`src/rtl/key_panel_pkg.sv`:
```
// Shared types and helpers for the front-panel key processor.
package key_panel_pkg;

  typedef enum logic [1:0] {
    IDLE    = 2'd0,
    PRESSED = 2'd1,
    HELD    = 2'd2
  } key_state_e;

  // Bits needed to hold 0..n-1; never narrower than one bit.
  function automatic int unsigned cnt_width(input int unsigned n);
    return (n < 2) ? 1 : $clog2(n);
  endfunction

  function automatic int unsigned max_u(input int unsigned a, input int unsigned b);
    return (a > b) ? a : b;
  endfunction

endpackage

```
`src/rtl/key_channel.sv`:
```
// One key: 2-flop synchroniser, debouncer and press/long/repeat event FSM.
module key_channel
  import key_panel_pkg::*;
#(
  parameter int unsigned ACTIVE_LOW    = 1,
  parameter int unsigned DEB_CYCLES    = 240000,
  parameter int unsigned LONG_CYCLES   = 12000000,
  parameter int unsigned REPEAT_CYCLES = 2400000
) (
  input  logic i_clk,
  input  logic i_rst_n,
  input  logic i_key,
  input  logic i_repeat_en,
  output logic o_level,
  output logic o_press,
  output logic o_release,
  output logic o_click,
  output logic o_long,
  output logic o_repeat
);

  localparam int unsigned DW = cnt_width(DEB_CYCLES);
  localparam int unsigned HW = cnt_width(max_u(LONG_CYCLES, REPEAT_CYCLES));
  localparam logic INV = (ACTIVE_LOW != 0);
  localparam logic [DW-1:0] DEB_LAST = DW'(DEB_CYCLES - 1);
  localparam logic [HW-1:0] LONG_LAST = HW'(LONG_CYCLES - 1);
  localparam logic [HW-1:0] REP_LAST = HW'(REPEAT_CYCLES - 1);

  logic          sync1, sync2;
  logic [DW-1:0] dc;
  logic [HW-1:0] hc;
  key_state_e    state;

  logic s_c, accept_c, press_c, release_c;

  assign s_c       = sync2 ^ INV;
  assign accept_c  = (s_c != o_level) && (dc == DEB_LAST);
  assign press_c   = accept_c & s_c;
  assign release_c = accept_c & ~s_c;

  // Synchroniser resets to the released pin level so reset never looks like a press.
  always_ff @(posedge i_clk or negedge i_rst_n) begin
    if (!i_rst_n) begin
      sync1 <= INV;
      sync2 <= INV;
    end else begin
      sync1 <= i_key;
      sync2 <= sync1;
    end
  end

  always_ff @(posedge i_clk or negedge i_rst_n) begin
    if (!i_rst_n) begin
      dc        <= '0;
      o_level   <= 1'b0;
      o_press   <= 1'b0;
      o_release <= 1'b0;
    end else begin
      o_press   <= press_c;
      o_release <= release_c;
      if (s_c == o_level) begin
        dc <= '0;
      end else if (dc == DEB_LAST) begin
        o_level <= s_c;
        dc      <= '0;
      end else begin
        dc <= dc + DW'(1);
      end
    end
  end

  // Release takes priority over any terminal count reached on the same edge.
  always_ff @(posedge i_clk or negedge i_rst_n) begin
    if (!i_rst_n) begin
      state    <= IDLE;
      hc       <= '0;
      o_click  <= 1'b0;
      o_long   <= 1'b0;
      o_repeat <= 1'b0;
    end else begin
      o_click  <= 1'b0;
      o_long   <= 1'b0;
      o_repeat <= 1'b0;
      if (release_c) begin
        o_click <= (state == PRESSED);
        state   <= IDLE;
        hc      <= '0;
      end else begin
        case (state)
          IDLE: begin
            hc <= '0;
            if (press_c) state <= PRESSED;
          end
          PRESSED: begin
            if (hc == LONG_LAST) begin
              o_long <= 1'b1;
              state  <= HELD;
              hc     <= '0;
            end else begin
              hc <= hc + HW'(1);
            end
          end
          HELD: begin
            if (!i_repeat_en) begin
              hc <= '0;
            end else if (hc == REP_LAST) begin
              o_repeat <= 1'b1;
              hc       <= '0;
            end else begin
              hc <= hc + HW'(1);
            end
          end
          default: begin
            state <= IDLE;
            hc    <= '0;
          end
        endcase
      end
    end
  end

endmodule

```
`src/rtl/key_panel.sv`:
```
// N-channel bank of independent key processors.
module key_panel
  import key_panel_pkg::*;
#(
  parameter int unsigned N_KEYS        = 4,
  parameter int unsigned ACTIVE_LOW    = 1,
  parameter int unsigned DEB_CYCLES    = 240000,
  parameter int unsigned LONG_CYCLES   = 12000000,
  parameter int unsigned REPEAT_CYCLES = 2400000
) (
  input  logic              i_clk,
  input  logic              i_rst_n,
  input  logic [N_KEYS-1:0] i_key,
  input  logic [N_KEYS-1:0] i_repeat_en,
  output logic [N_KEYS-1:0] o_level,
  output logic [N_KEYS-1:0] o_press,
  output logic [N_KEYS-1:0] o_release,
  output logic [N_KEYS-1:0] o_click,
  output logic [N_KEYS-1:0] o_long,
  output logic [N_KEYS-1:0] o_repeat
);

  for (genvar k = 0; k < int'(N_KEYS); k++) begin : g_ch
    key_channel #(
      .ACTIVE_LOW   (ACTIVE_LOW),
      .DEB_CYCLES   (DEB_CYCLES),
      .LONG_CYCLES  (LONG_CYCLES),
      .REPEAT_CYCLES(REPEAT_CYCLES)
    ) u_ch (
      .i_clk      (i_clk),
      .i_rst_n    (i_rst_n),
      .i_key      (i_key[k]),
      .i_repeat_en(i_repeat_en[k]),
      .o_level    (o_level[k]),
      .o_press    (o_press[k]),
      .o_release  (o_release[k]),
      .o_click    (o_click[k]),
      .o_long     (o_long[k]),
      .o_repeat   (o_repeat[k])
    );
  end

endmodule
```
`config.mk`:
```
export PLATFORM = ihp-sg13g2
export DESIGN_NAME = key_panel
export DESIGN_NICKNAME = d
export VERILOG_FILES = /design/src/rtl/key_panel_pkg.sv /design/src/rtl/key_channel.sv /design/src/rtl/key_panel.sv
export SDC_FILE = /design/constraint.sdc
export NUM_CORES = 1
export LEC_CHECK = 0
export BUFFER_PORTS_ARGS = -buffer_cell sg13g2_buf_2
export CAP_MARGIN = 20
export CORE_UTILIZATION = 62
export CTS_BUF_LIST = sg13g2_buf_8
export DETAILED_ROUTE_END_ITERATION = 8
export GPL_ROUTABILITY_DRIVEN = 0
export PLACE_DENSITY_LB_ADDON = 0.3
export SYNTH_ARGS = -nofsm -noshare
export SYNTH_HDL_FRONTEND = slang
export SYNTH_HIERARCHICAL = 1
export SYNTH_SLANG_ARGS = --single-unit
```
`constraint.sdc`:
```
create_clock -name i_clk -period 1.7 [get_ports i_clk]
set_clock_uncertainty 0.2 [all_clocks]
set_input_delay 0 -clock i_clk [delete_from_list [all_inputs] [get_ports i_clk]]
set_output_delay 0 -clock i_clk [all_outputs]
set_load 0.02 [all_outputs]
```
; ---- Yosys cells after proc, flatten, opt, wreduce, memory -nomap -nowiden
; Index checks and enable logic that the tools add are counted.
[op_classes]
magnitude_cmp = 0
n_addsub = 8
n_reduce_logical = 16
n_div = 0
multipliers = 0
n_eq_ne = 40
mux = 76
n_bitwise = 16
n_shift = 0
[ops]
columns = operator, n
row1 = 2-to-1 mux 24 bit, 16
row2 = one-hot mux 24 bit (2 select lines), 4
row3 = 2-to-1 mux 18 bit, 8
row4 = "adder 24 x 1 -> 24 bit, second input constant", 4
row5 = "== test 24 x 22 -> 1 bit, second input constant", 4
row6 = "== test 24 bit, second input constant", 4
row7 = "adder 18 x 1 -> 18 bit, second input constant", 4
row8 = "== test 18 bit, second input constant", 4
row9 = 2-to-1 mux 1 bit, 32
row10 = 2-to-1 mux 2 bit, 12
row11 = one-hot mux 2 bit (3 select lines), 4
row12 = "inequality test 3 x 1 -> 1 bit, second input constant", 4
row13 = "inequality test 3 x 2 -> 1 bit, second input constant", 4
row14 = AND reduction 3 bit, 4
row15 = AND 1 bit, 8
row16 = "== test 2 x 1 -> 1 bit, second input constant", 4
row17 = "== test 2 bit, second input constant", 4
row18 = logical NOT 2 bit, 4
row19 = "inequality test 2 x 1 -> 1 bit, second input constant", 4
row20 = NOT 1 bit, 8
row21 = AND reduction 2 bit, 4
row22 = == test 1 bit, 4
row23 = logical AND 1 bit, 4
row24 = inequality test 1 bit, 4
[totals]
register_bits = 208
memories = 0
rom_bits = 0
ramBits = 0
word_cells = 200
latchBits = 0
output_inout_bits = 24

; ---- Longest topological paths before layout
; Gate-level depths: netlist of run 1.
[depth]
ltp_word = 7
mapped_depth = 6
mapped_depth_nobuf = 5

; ---- By module
; The synthesis of run 1 kept the hierarchy.
[modules_own_cells]
columns = module, cells_each, n_inst, area_each_um2
row1 = key_channel (g_ch[0].u_ch ...), 253, 3, 4601.2
row2 = key_channel (g_ch[3].u_ch), 248, 1, 4577.7

; ---- Worst setup path after synthesis of run 1
; OpenSTA, ideal clock, no wires.
[synth_timing]
path_type = reg-to-reg
start = reg g_ch[0].u_ch.dc[1]
end = reg g_ch[0].u_ch.hc[19]
stages_incl_launch_ff = 7
setup_slack_ns = 0.206
setup_ns = 0.119
required_time_ns = 1.381
arrival_ns = 1.175
path_cell_list = dfrbpq_1 and4_2 nand4_1 nor4_2 a21o_2 buf_8 nor2_1
[synth_between]
elab_chain_len = 4
[synth_rtl]
columns = item, line
row1 = "start, declared", key_channel.sv:30  ; logic [DW-1:0] dc;
row2 = "start signal, assigned", key_channel.sv:67  ; dc <= dc + DW'(1);
row3 = == test 18 bit, key_channel.sv:37  ; assign accept_c = (s_c != o_level) && (dc == DEB_LAST);
row4 = logical AND 1 bit, key_channel.sv:37
row5 = AND 1 bit, key_channel.sv:39  ; assign release_c = accept_c & ~s_c;
row6 = 2-to-1 mux 24 bit, key_channel.sv:84  ; if (release_c) begin
row7 = "end signal, assigned", key_channel.sv:100  ; hc <= hc + HW'(1);
row8 = "end signal, assigned", key_channel.sv:110  ; hc <= hc + HW'(1);
row9 = "end, declared", key_channel.sv:31  ; logic [HW-1:0] hc;
; Every way passes these cells.
; A chain may end at the register's enable or synchronous reset.

; ---- Worst setup path in the final report of run 1
[layout_timing]
start = reg g_ch[1].u_ch.hc[0]
end = reg g_ch[1].u_ch.hc[11]
[layout_between]
elab_chain_len = 5
elab_cells_between_ends = 8
classes_between = add/sub: 1 / eq/ne: 2 / mux: 5
[layout_rtl]
columns = item, line
row1 = "start, declared", key_channel.sv:31
row2 = "start signal, assigned", key_channel.sv:100
row3 = "start signal, assigned", key_channel.sv:110
row4 = adder 24 x 1 -> 24 bit / == test 24 x 22 -> 1 bit (equally long branches), "key_channel.sv:100, key_channel.sv:110, key_channel.sv:106"
row5 = 2-to-1 mux 24 bit, key_channel.sv:106  ; end else if (hc == REP_LAST) begin
row6 = 2-to-1 mux 24 bit, key_channel.sv:104  ; if (!i_repeat_en) begin
row7 = one-hot mux 24 bit (2 select lines) (*), key_channel.sv:89  ; case (state)
row8 = 2-to-1 mux 24 bit (*), key_channel.sv:84
; Mark *: on every way between the ends. The rest lies on a longest branch, timed or not.

==> results of run 1 <==
power groups by stage:
stage	registers [mW]	logic (mW)	clock network [mW]
after CTS	6.66	0.157	2.61
after detailed placement	6.73	0.136	0
after global placement	6.73	0.134	0
after global routing	6.66	0.172	2.77
final	6.66	0.154	2.55
after floorplan	6.73	0.0344	0
cells in the mapped netlist, drive strengths merged:
master and n:
o21ai 6, a21oi 14, dfrbpq 208, nor2b 18
or4 8, nand2b 17, or3 2, nand3b 5
nor4 50, and2 26, inv 46, xor2 57
or2 4, a21o 8, and3 8, nand2 61
nor2 150, nand3 37, nor3 74, buf 20
and4 23, a22oi 8, nand4 52, xnor2 105
flip-flops by register name, indices dropped and copies added, names as in the netlist:
register and cells:
g_ch.u_ch/sync2 4, g_ch.u_ch/sync1 4, g_ch.u_ch/o_long 4, g_ch.u_ch/o_click 4, g_ch.u_ch/hc 96, g_ch.u_ch/o_press 4, g_ch.u_ch/o_repeat 4, g_ch.u_ch/o_release 4
g_ch.u_ch/state 8, g_ch.u_ch/o_level 4, g_ch.u_ch/dc 72
path summary, 6_finish.rpt:
check / end / depth (start not counted) / start / slack [ns]
worst max-delay path: g_ch[1].u_ch/hc[11] / 5 / g_ch[1].u_ch/hc[0] / 0.12
worst min-delay path: g_ch[2].u_ch/sync2 / 0 / g_ch[2].u_ch/sync1 / -0.002
worst max register to register: g_ch[1].u_ch/hc[11] / 5 / g_ch[1].u_ch/hc[0] / 0.12
worst min register to register: g_ch[2].u_ch/sync2 / 0 / g_ch[2].u_ch/sync1 / -0.002
max in group asynchronous: g_ch[3].u_ch/dc[7] / 5 / i_rst_n / 0.53
min in group asynchronous: g_ch[3].u_ch/hc[16] / 2 / i_rst_n / 0.12
layer usage:
| metal | up-vias | share of wire (%) |
|---|---|---|
| Metal3 | 93 | 43 |
| Metal4 | 8 | 1.3 |
| Metal5 | - | 0.13 |
| Metal2 | 3271 | 56 |
| Metal1 | 3903 | - |
per-stage QoR:
| stage | instance area (µm²) | power [mW] | instances | hold slack, ns |
|---|---|---|---|---|
| after floorplan | 18400 | 6.76 | 1007 | -0.149 |
| after global placement | 19000 | 6.86 | 1092 | -0.0921 |
| after detailed placement | 19000 | 6.87 | 1092 | -0.0915 |
| after CTS | 20000 | 9.43 | 1140 | 0.00273 |
| after global routing | 20000 | 9.60 | 1140 | 0.0133 |
| final | 20000 | 9.37 | 1140 | -0.00208 |
cell type report:
cell class,instances,area [µm²]
flip-flops and latches,208,10200
clock buffers,33,778
repair buffers,120,1110
multi-input cells,733,7660
fillers,1327,9240
inverters,46,250
kinds of logic (layout without fill, tap and decap cells):
family | count (synthesis) | count (layout) | synth area share [%]
buffers and inverters | 66 | 199 | 2.89
xor gates and xnor gates | 162 | 162 | 12.8
DFF | 208 | 208 | 55.4
and+or+nand+nor | 535 | 535 | 26.8
AOI/OAI and AO/OA | 36 | 36 | 2.05
critical path, cell delays in order, from the launching register on:
cell and delay, ns:
sg13g2_dfrbpq_1 0.23, sg13g2_and4_1 0.26, sg13g2_and2_1 0.16, sg13g2_nand4_1 0.16
sg13g2_a22oi_1 0.31, sg13g2_nor3_1 0.11
repair_timing:
item | in CTS | in global routing
endpoints found under the hold margin | 69 | 0
resized for setup | 0 | 0
endpoints found under the setup margin | 0 | 5
hold buffers | 15 | 0
==> results.sh, run 1 <==
export IMPL_holdWs_ns=-0.00208
export IMPL_drv_fanout=0
export IMPL_worstSkewPairLatency_ns=0.27
export IMPL_avgViaCountPerCell=6.38
export IMPL_global_route_usage_total_pct=8.02
export IMPL_highest_fanout_seen_on_the_critical_path=8
export IMPL_required_ns=1.64
export IMPL_global_route_overflow_total=0
export IMPL_max_clock_freq_ghz=0.634
export IMPL_synthesis_area_mm2=0.0184
export IMPL_synthTopCellsByArea="sg13g2_dfrbpq_1 55%, sg13g2_xnor2_1 8.3%, sg13g2_nor2_1 5.9%, sg13g2_xor2_1 4.5%, sg13g2_nor3_1 3.7%"
export IMPL_antenna_found_initial=0
export IMPL_post_synthesis_area_per_instance_um2=18.3
export IMPL_dieArea_mm2=0.0429
export IMPL_grt_pass1_wl_um=42700
export IMPL_dr_drc_count=0
export IMPL_seqPwrFrac_pct=71.1
export IMPL_grt_metal3_usage_pct=12.2
export IMPL_vias=7275
export IMPL_num_nets_final=1150
export IMPL_max_cap_viol_count=0
export IMPL_dp_slack_ns=0.0973
export IMPL_finalCoreUtilization_pct=68.4
export IMPL_grtUsagemetal2_pct=20.6
export IMPL_worst_hold_path_type="reg -> reg"
export IMPL_tapCellCount=0
export IMPL_clockRootBuffer="sg13g2_buf_8"
export IMPL_grt_pass1_vias=7355
export IMPL_hold_viol_final=1
export IMPL_seq_area_frac_synth_pct=55.4
export IMPL_clk_pin_slew_ns=0.03
export IMPL_first_iter_violations=375
export IMPL_crit_path_start_kind="register"
export IMPL_wirelength_metal2_um=14200
export IMPL_die_width_um=207
export IMPL_num_cts_buffers=31
export IMPL_worst_slew_pin_transition_ns=0.367
export IMPL_postSynthNetCount=1017
export IMPL_power_frac_comb_pct=1.6
export IMPL_p_leak_nw=679
export IMPL_global_route_usage_metal4_pct=0.0414
export IMPL_p_sw_share_pct=13.2
export IMPL_global_routing_s_busiest_layer="Metal2"
export IMPL_cts_sink_count=208
export IMPL_report_final_setup_viol=0
export IMPL_port_buffer_count=33
export IMPL_power_switching_mw=1.24
export IMPL_pin_count_of_the_biggest_net_entering_global_routing=9
export IMPL_worst_endpoint_arrival_ns=1.51
export IMPL_timing_final_ws_setup_ns=0.124
export IMPL_synthDistinctLibCells=31
export IMPL_clockPowerShare_pct=27.2
export IMPL_worst_ir_drop_vdd_v=0.0122
export IMPL_most_common_layout_cells="208 x sg13g2_dfrbpq_1, 149 x sg13g2_nor2_1, 105 x sg13g2_xnor2_1, 74 x sg13g2_nor3_1"
export IMPL_max_slew_margin_rel_pct=85.4
export IMPL_post_route_cells_drive_above_1_share_pct=7.89
export IMPL_core_rowCount=45
export IMPL_core_region_area_mm2=0.0292
export IMPL_metal4_layer_wire_length_in_the_routed_design_um=338
export IMPL_yosys_register_bits=208
export IMPL_cts_setup_buffers=0
export IMPL_share_of_yosys_cell_area_claimed_by_the_top_area_cell_type_pct=55.4
export IMPL_min_period_over_period_pct=92.7
export IMPL_dp_hpwl_um=18800
export IMPL_cts_max_level=2
export IMPL_netlist_instances=1007
export IMPL_flow_area_growth_from_synthesis_pct=8.73
export IMPL_drtPass1Iterations=5
export IMPL_setup_tns_ns=0
export IMPL_start_util_pct=62.9
export IMPL_period_needed_ns=1.58
export IMPL_final_max_slew_violation_count=0
export IMPL_dieHeight_um=207
export IMPL_power_per_cell_area_mw_per_mm2=469
export IMPL_route_final_wire_length_um=25500
export IMPL_violations="negative hold slack"
export IMPL_rsz0062_at_grt="no"
export IMPL_cts_tree="built"
export IMPL_p_int_mw=8.13
export IMPL_drtAntennaViolNets=0
export IMPL_synthesis_yosys_warnings=7
export IMPL_wl_per_cell_um=22.4
export IMPL_metal3RoutedLength_um=10900
export IMPL_synth_top_area_cell="sg13g2_dfrbpq_1"
export IMPL_status="complete, but fails checks"
export IMPL_cts_path_max_buffers=3
export IMPL_num_antenna_cells=0
export IMPL_mostFrequentLayoutCell="sg13g2_dfrbpq_1"
export IMPL_cp_end_kind="register"
export IMPL_pin_count=34
export IMPL_worstSetupPathType="reg -> reg"
(Power assumes the default switching activity.)
==> run 2: changes to the inputs <==
--- a/config.mk
+++ b/config.mk
@@ -7,10 +7,12 @@
 export LEC_CHECK = 0
 export BUFFER_PORTS_ARGS = -buffer_cell sg13g2_buf_2
 export CAP_MARGIN = 20
-export CORE_UTILIZATION = 62
+export CORE_UTILIZATION = 25
 export CTS_BUF_LIST = sg13g2_buf_8
+export CTS_CLUSTER_SIZE = 6
 export DETAILED_ROUTE_END_ITERATION = 8
 export GPL_ROUTABILITY_DRIVEN = 0
+export GPL_TIMING_DRIVEN = 0
 export PLACE_DENSITY_LB_ADDON = 0.3
 export SYNTH_ARGS = -nofsm -noshare
 export SYNTH_HDL_FRONTEND = slang
==> run 2 against run 1 <==
The flow now finishes without violations. Sequential power about the same. Largest power group unchanged. Cell count increased by 6.1%. Total power increased by 10%. Critical endpoint is now g_ch[2].u_ch/hc[19].
==> results.sh, run 2 (synthesis gave the netlist of run 1 again) <==
export IMPL_largestRegisters="g_ch.u_ch/hc x96, g_ch.u_ch/dc x72, g_ch.u_ch/state x8"
export IMPL_num_cts_buffers=44
export IMPL_port_buffer_count=33
export IMPL_clk_pin_slew_ns=0.03
export IMPL_grt_pass1_wl_um=49100
export IMPL_cts_tree="built"
export IMPL_start_util_pct=25.3
export IMPL_most_common_layout_cells="200 x sg13g2_dfrbpq_1, 149 x sg13g2_nor2_1, 105 x sg13g2_xnor2_1, 91 x sg13g2_buf_1, 74 x sg13g2_nor3_1"
export IMPL_core_rowCount=71
export IMPL_worstSetupPathType="reg -> reg"
export IMPL_die_width_um=306
export IMPL_timing_final_ws_setup_ns=0.0803
export IMPL_crit_path_start_kind="register"
export IMPL_path_cells="and4_2, nand4_1, buf_1, nor4_2, buf_4, a21o_2, buf_8, buf_4, nor2_1"
export IMPL_global_routing_s_busiest_layer="Metal2"
export IMPL_post_dp_cell_area_mm2=0.0191
export IMPL_max_slew_margin_rel_pct=85.7
export IMPL_clockRootBuffer="sg13g2_buf_8"
export IMPL_avgViaCountPerCell=6.24
export IMPL_worst_hold_path_type="reg -> reg"
export IMPL_global_route_usage_metal4_pct=0
export IMPL_layout_filler_cells=4858
export IMPL_vias=7546
export IMPL_period_needed_ns=1.62
export IMPL_pin_count=34
export IMPL_setup_tns_ns=0
export IMPL_final_design_area_no_fill_mm2=0.0210
export IMPL_flow_area_growth_from_synthesis_pct=14.2
export IMPL_global_route_overflow_total=0
export IMPL_power_mw=10.3
export IMPL_drtPass1Iterations=4
export IMPL_drtAntennaViolNets=0
export IMPL_pin_count_of_the_biggest_net_entering_global_routing=9
export IMPL_max_cap_viol_count=0
export IMPL_worst_ir_drop_vdd_v=0.00588
export IMPL_worstSkewPairLatency_ns=0.28
export IMPL_p_leak_nw=3310
export IMPL_cts_max_level=3
export IMPL_register_name_with_the_most_flops="g_ch.u_ch/hc"
export IMPL_dp_hpwl_um=21100
export IMPL_dieArea_mm2=0.0937
export IMPL_dr_drc_count=0
export IMPL_cts_path_max_buffers=3
export IMPL_drv_fanout=0
export IMPL_core_region_area_mm2=0.0727
export IMPL_grtUsagemetal2_pct=10.2
export IMPL_dp_slack_ns=-0.274
export IMPL_max_stage_delay_ns=0.21
export IMPL_required_ns=1.66
export IMPL_cts_sink_count=208
export IMPL_max_clock_freq_ghz=0.617
export IMPL_critical_path_top_delay_family="simple AND/OR/NAND/NOR gates"
export IMPL_antenna_found_initial=0
export IMPL_cp_end_kind="register"
export IMPL_report_final_setup_viol=0
export IMPL_holdWs_ns=0.0785
export IMPL_num_nets_final=1215
export IMPL_first_iter_violations=350
export IMPL_global_route_usage_total_pct=4.23
export IMPL_worst_slew_pin_transition_ns=0.358
export IMPL_post_route_cells_drive_above_1_share_pct=11.6
export IMPL_crit_path_top_delay_cell="sg13g2_and4_2"
export IMPL_wl_per_cell_um=25.0
export IMPL_largest_register_ffs=96
export IMPL_status="complete, no violations"
export IMPL_min_period_over_period_pct=95.3
export IMPL_worst_endpoint_arrival_ns=1.58
export IMPL_worstPathBufferInverterCount=4
export IMPL_grt_pass1_vias=7854
export IMPL_final_max_slew_violation_count=0
export IMPL_tapCellCount=0
export IMPL_power_per_cell_area_mw_per_mm2=492
export IMPL_mostFrequentLayoutCell="sg13g2_dfrbpq_1"
export IMPL_num_antenna_cells=0
export IMPL_crit_path_frequent_cell="sg13g2_buf_4"
export IMPL_hold_viol_final=0
export IMPL_highest_fanout_seen_on_the_critical_path=8
export IMPL_grt_metal3_usage_pct=7.05
export IMPL_dieHeight_um=306
export IMPL_route_final_wire_length_um=30200
[run 2: final timing paths]
check                                 startpoint                     to  slack (ns)  cells past startpoint
setup / recovery              g_ch[2].u_ch/dc[0]    g_ch[2].u_ch/hc[19]        0.08                      9
hold reg to reg            g_ch[2].u_ch/state[1]  g_ch[2].u_ch/state[0]        0.08                      1
setup reg to reg              g_ch[2].u_ch/dc[0]    g_ch[2].u_ch/hc[19]        0.08                      9
max in group asynchronous                i_rst_n    g_ch[2].u_ch/hc[20]        0.54                      5
min in group asynchronous                i_rst_n     g_ch[2].u_ch/sync2        0.12                      3
hold / removal             g_ch[2].u_ch/state[1]  g_ch[2].u_ch/state[0]        0.08                      1
[run 2: final cells by class]
| class | instances | area [µm²] | area share (%) |
|---|---|---|---|
| sequential | 208 | 10200 | 48.6 |
| multi-input combinational | 733 | 7690 | 36.6 |
| timing repair buffer | 152 | 1410 | 6.70 |
| clock buffer | 49 | 1160 | 5.50 |
| buffer | 20 | 281 | 1.34 |
| inverter | 46 | 250 | 1.19 |
| clock inverter | 1 | 7.26 | 0.0346 |
[run 2: where the power goes]
part / switching [mW] / total (mW) / internal, mW
clock network: 1.38 / 3.50 / 2.12
registers: 0.0197 / 6.67 / 6.65
logic: 0.108 / 0.167 / 0.0586
[run 2: per-stage QoR]
stage | util (%) | instances
finish | 28.9 | 1209
global route | 28.9 | 1209
CTS | 28.4 | 1178
detailed placement | 26.2 | 1092
global placement | 25.7 | 1040
floorplan | - | 1007
[run 2: worst register-to-register path: stages (launching register included)]
cell and delay, ns:
sg13g2_dfrbpq_2 0.20, sg13g2_and4_2 0.21, sg13g2_nand4_1 0.15, sg13g2_buf_1 0.11, sg13g2_nor4_2 0.15, sg13g2_buf_4 0.14, sg13g2_a21o_2 0.10, sg13g2_buf_8 0.08
sg13g2_buf_4 0.10, sg13g2_nor2_1 0.04
[run 2: layer usage]
metal | wire [µm] | vias to the layer above
Metal5 | 14 | -
Metal1 | - | 4057
Metal3 | 13700 | 69
Metal2 | 16200 | 3414
Metal4 | 274 | 6
[run 2: timing repair]
item	CTS	global route
endpoints found under the hold margin	70	0
pin swaps	12	16
endpoints found under the setup margin	79	83
hold buffers	16	0
resized for setup	11	19
setup buffers	20	32
==> run 3: changes to the inputs <==
--- a/config.mk
+++ b/config.mk
@@ -7,7 +7,7 @@
 export LEC_CHECK = 0
 export BUFFER_PORTS_ARGS = -buffer_cell sg13g2_buf_2
 export CAP_MARGIN = 20
-export CORE_UTILIZATION = 25
+export CORE_UTILIZATION = 50
 export CTS_BUF_LIST = sg13g2_buf_8
 export CTS_CLUSTER_SIZE = 6
 export DETAILED_ROUTE_END_ITERATION = 8
==> run 3 against run 2 <==
The flow now finishes with violations (negative setup slack). Cell count increased by 0.83%. Largest cell class unchanged. Combinational power shrank 2%. Die area decreased by 45%. Critical path type unchanged. Critical path depth increased by 3. Worst setup slack got worse by 0.11 ns. Sequential share of layout area is 0.11 points lower. Clock power is 2% lower. Hold slack lost 0.056 ns. Flip-flop and latch count stayed put. Count of clock-buffer cells in the layout unchanged.
==> results.sh, run 3 (synthesis gave the netlist of run 1 again) <==
export IMPL_endpoint_worst_hold="g_ch[2].u_ch/sync2"
export IMPL_worst_r2r_path_depth=12
export IMPL_cts_path_max_buffers=3
export IMPL_highest_fanout_seen_on_the_critical_path=5
export IMPL_launch_point_of_the_worst_hold_path="g_ch[2].u_ch/sync1"
export IMPL_ff2ff_setup_slack_ns=-0.03
export IMPL_crit_path_frequent_cell="sg13g2_buf_1"
export IMPL_antenna_found_initial=0
export IMPL_timing_final_ws_setup_ns=-0.0261
export IMPL_global_route_usage_total_pct=7.17
export IMPL_clockPowerShare_pct=33.3
export IMPL_dp_hpwl_um=19400
export IMPL_p_int_mw=8.83
export IMPL_dieHeight_um=227
export IMPL_num_nets_final=1225
export IMPL_core_region_area_mm2=0.0361
export IMPL_route_final_wire_length_um=28000
export IMPL_p_sw_share_pct=13.9
export IMPL_clk_pin_slew_ns=0.03
export IMPL_core_rowCount=50
export IMPL_max_clock_freq_ghz=0.579
export IMPL_critical_path_top_delay_family="simple AND/OR/NAND/NOR gates"
export IMPL_drtPass1Iterations=4
export IMPL_cts_sink_count=208
export IMPL_rr_endpoint="g_ch[0].u_ch/hc[8]"
export IMPL_min_period_over_period_pct=102
export IMPL_max_slew_margin_rel_pct=84.9
export IMPL_register_name_with_the_most_flops="g_ch.u_ch/hc"
export IMPL_avgViaCountPerCell=6.23
export IMPL_min_path_cells=0
export IMPL_crit_path_start_kind="register"
export IMPL_violations="negative setup slack"
export IMPL_power_per_cell_area_mw_per_mm2=487
export IMPL_worst_endpoint_arrival_ns=1.69
export IMPL_cts_max_level=3
export IMPL_drtAntennaViolNets=0
export IMPL_global_route_overflow_total=0
export IMPL_max_stage_delay_ns=0.22
export IMPL_largestRegisters="g_ch.u_ch/hc x96, g_ch.u_ch/dc x72, g_ch.u_ch/state x8"
export IMPL_max_cap_viol_count=0
export IMPL_cts_tree="built"
export IMPL_worstPathBufferInverterCount=8
export IMPL_flow_area_growth_from_synthesis_pct=14.5
export IMPL_pin_count_of_the_biggest_net_entering_global_routing=9
export IMPL_regToRegStartpoint="g_ch[0].u_ch/dc[1]"
export IMPL_power_switching_mw=1.43
export IMPL_most_common_layout_cells="199 x sg13g2_dfrbpq_1, 149 x sg13g2_nor2_1, 105 x sg13g2_xnor2_1, 104 x sg13g2_buf_1, 73 x sg13g2_nor3_1"
export IMPL_p_leak_nw=1040
export IMPL_dieArea_mm2=0.0514
export IMPL_final_max_slew_violation_count=0
export IMPL_num_antenna_cells=0
export IMPL_first_iter_violations=308
export IMPL_die_width_um=227
export IMPL_post_route_cells_drive_above_1_share_pct=11.2
export IMPL_clockRootBuffer="sg13g2_buf_8"
export IMPL_vias=7591
export IMPL_finalCoreUtilization_pct=58.3
export IMPL_cp_end_kind="register"
export IMPL_worst_slew_pin_transition_ns=0.379
export IMPL_tapCellCount=0
export IMPL_drv_fanout=0
export IMPL_mostFrequentLayoutCell="sg13g2_dfrbpq_1"
export IMPL_grt_pass1_vias=7741
export IMPL_port_buffer_count=33
export IMPL_rsz0062_at_grt="yes"
export IMPL_hold_viol_final=0
export IMPL_period_needed_ns=1.73
export IMPL_pin_count=34
export IMPL_start_util_pct=50.9
export IMPL_seqPwrFrac_pct=65.1
export IMPL_grt_pass1_wl_um=45800
export IMPL_crit_path_top_delay_cell="sg13g2_nor4_2"
export IMPL_worstSkewPairLatency_ns=0.28
export IMPL_worstSetupPathType="reg -> reg"
export IMPL_num_cts_buffers=44
export IMPL_largest_register_ffs=96
export IMPL_required_ns=1.66
export IMPL_wl_per_cell_um=23.0
export IMPL_status="complete, but fails checks"
export IMPL_worst_ir_drop_vdd_v=0.00700
export IMPL_dr_drc_count=0
export IMPL_power_frac_comb_pct=1.6
export IMPL_worst_hold_path_type="reg -> reg"
export IMPL_path_cells="and4_2, nand4_1, nor4_2, buf_1, buf_1, buf_1, buf_1, buf_1, buf_1, buf_1, buf_1, nor3_1"
export IMPL_dp_slack_ns=-0.234
export IMPL_report_final_setup_viol=1
==> run 3: cell types whose count changed in the layout (fill, tap and decap cells not counted), sizes merged <==
cell / before / now
dlygate4sd3: 16 / 15
buf: 205 / 216
==> run 3: metrics by stage <==
| step | cells | hold slack [ns] | setup TNS, ns | total power [mW] | instance area (µm²) |
|---|---|---|---|---|---|
| 2_1_floorplan | 1007 | -0.149 | 0 | 6.76 | 18400 |
| 3_3_place_gp | 1040 | -0.0911 | -259.20 | 6.88 | 18700 |
| 3_5_place_dp | 1092 | -0.0898 | -8.53 | 6.87 | 19100 |
| 4_1_cts | 1180 | 0.0308 | -0.00536 | 10.3 | 20700 |
| 5_1_grt | 1219 | 0.0375 | -0.949 | 10.5 | 21000 |
| 6_report | 1219 | 0.0226 | -0.0261 | 10.3 | 21000 |
==> run 3: per-layer routing <==
layer,part of all wire [%],vias up,track usage [%],wire (µm)
Metal2,55,3433,17.9,15400
Metal1,-,4063,-,-
Metal3,44,95,11.4,12300
Metal4,1.4,0,0.0170,388
Metal5,0,-,0,0
==> run 3: repair_timing <==
action / in CTS / in global routing
setup buffers: 23 / 40
resized for setup: 11 / 18
cloned: 0 / 0
pin swaps: 12 / 10
endpoints found under the hold margin: 69 / 0
setup endpoints to repair: 74 / 79
hold buffers: 15 / 0
==> run 3: worst max path at each step <==
stage / start / to / cells after the start / slack (ns)
global placement: i_rst_n / g_ch[1].u_ch/o_long / 1 / -1.33
CTS: g_ch[2].u_ch/dc[1] / g_ch[2].u_ch/hc[22] / 8 / -0.005
detailed placement: g_ch[2].u_ch/dc[1] / g_ch[2].u_ch/hc[22] / 8 / -0.23
finish: g_ch[0].u_ch/dc[1] / g_ch[0].u_ch/hc[8] / 12 / -0.03
floorplan: g_ch[0].u_ch/dc[1] / g_ch[0].u_ch/hc[19] / 6 / 0.21
global route: g_ch[0].u_ch/dc[0] / g_ch[0].u_ch/hc[8] / 12 / -0.15
==> run 3: cell type report <==
class | count | area, µm²
Clock inverter | 1 | 7.26
Fill cell | 1887 | 15100
Clock buffer | 49 | 1160
Multi-Input combinational cell | 733 | 7680
Buffer | 20 | 283
Timing Repair Buffer | 162 | 1470
Inverter | 46 | 250
Sequential cell | 208 | 10200
==> run 3: power groups by stage <==
| stage | clock network (mW) | logic (mW) | registers [mW] |
|---|---|---|---|
| floorplan | 0 | 0.0344 | 6.73 |
| global placement | 0 | 0.111 | 6.77 |
| detailed placement | 0 | 0.140 | 6.73 |
| CTS | 3.48 | 0.162 | 6.67 |
| global route | 3.67 | 0.184 | 6.67 |
| finish | 3.42 | 0.163 | 6.67 |
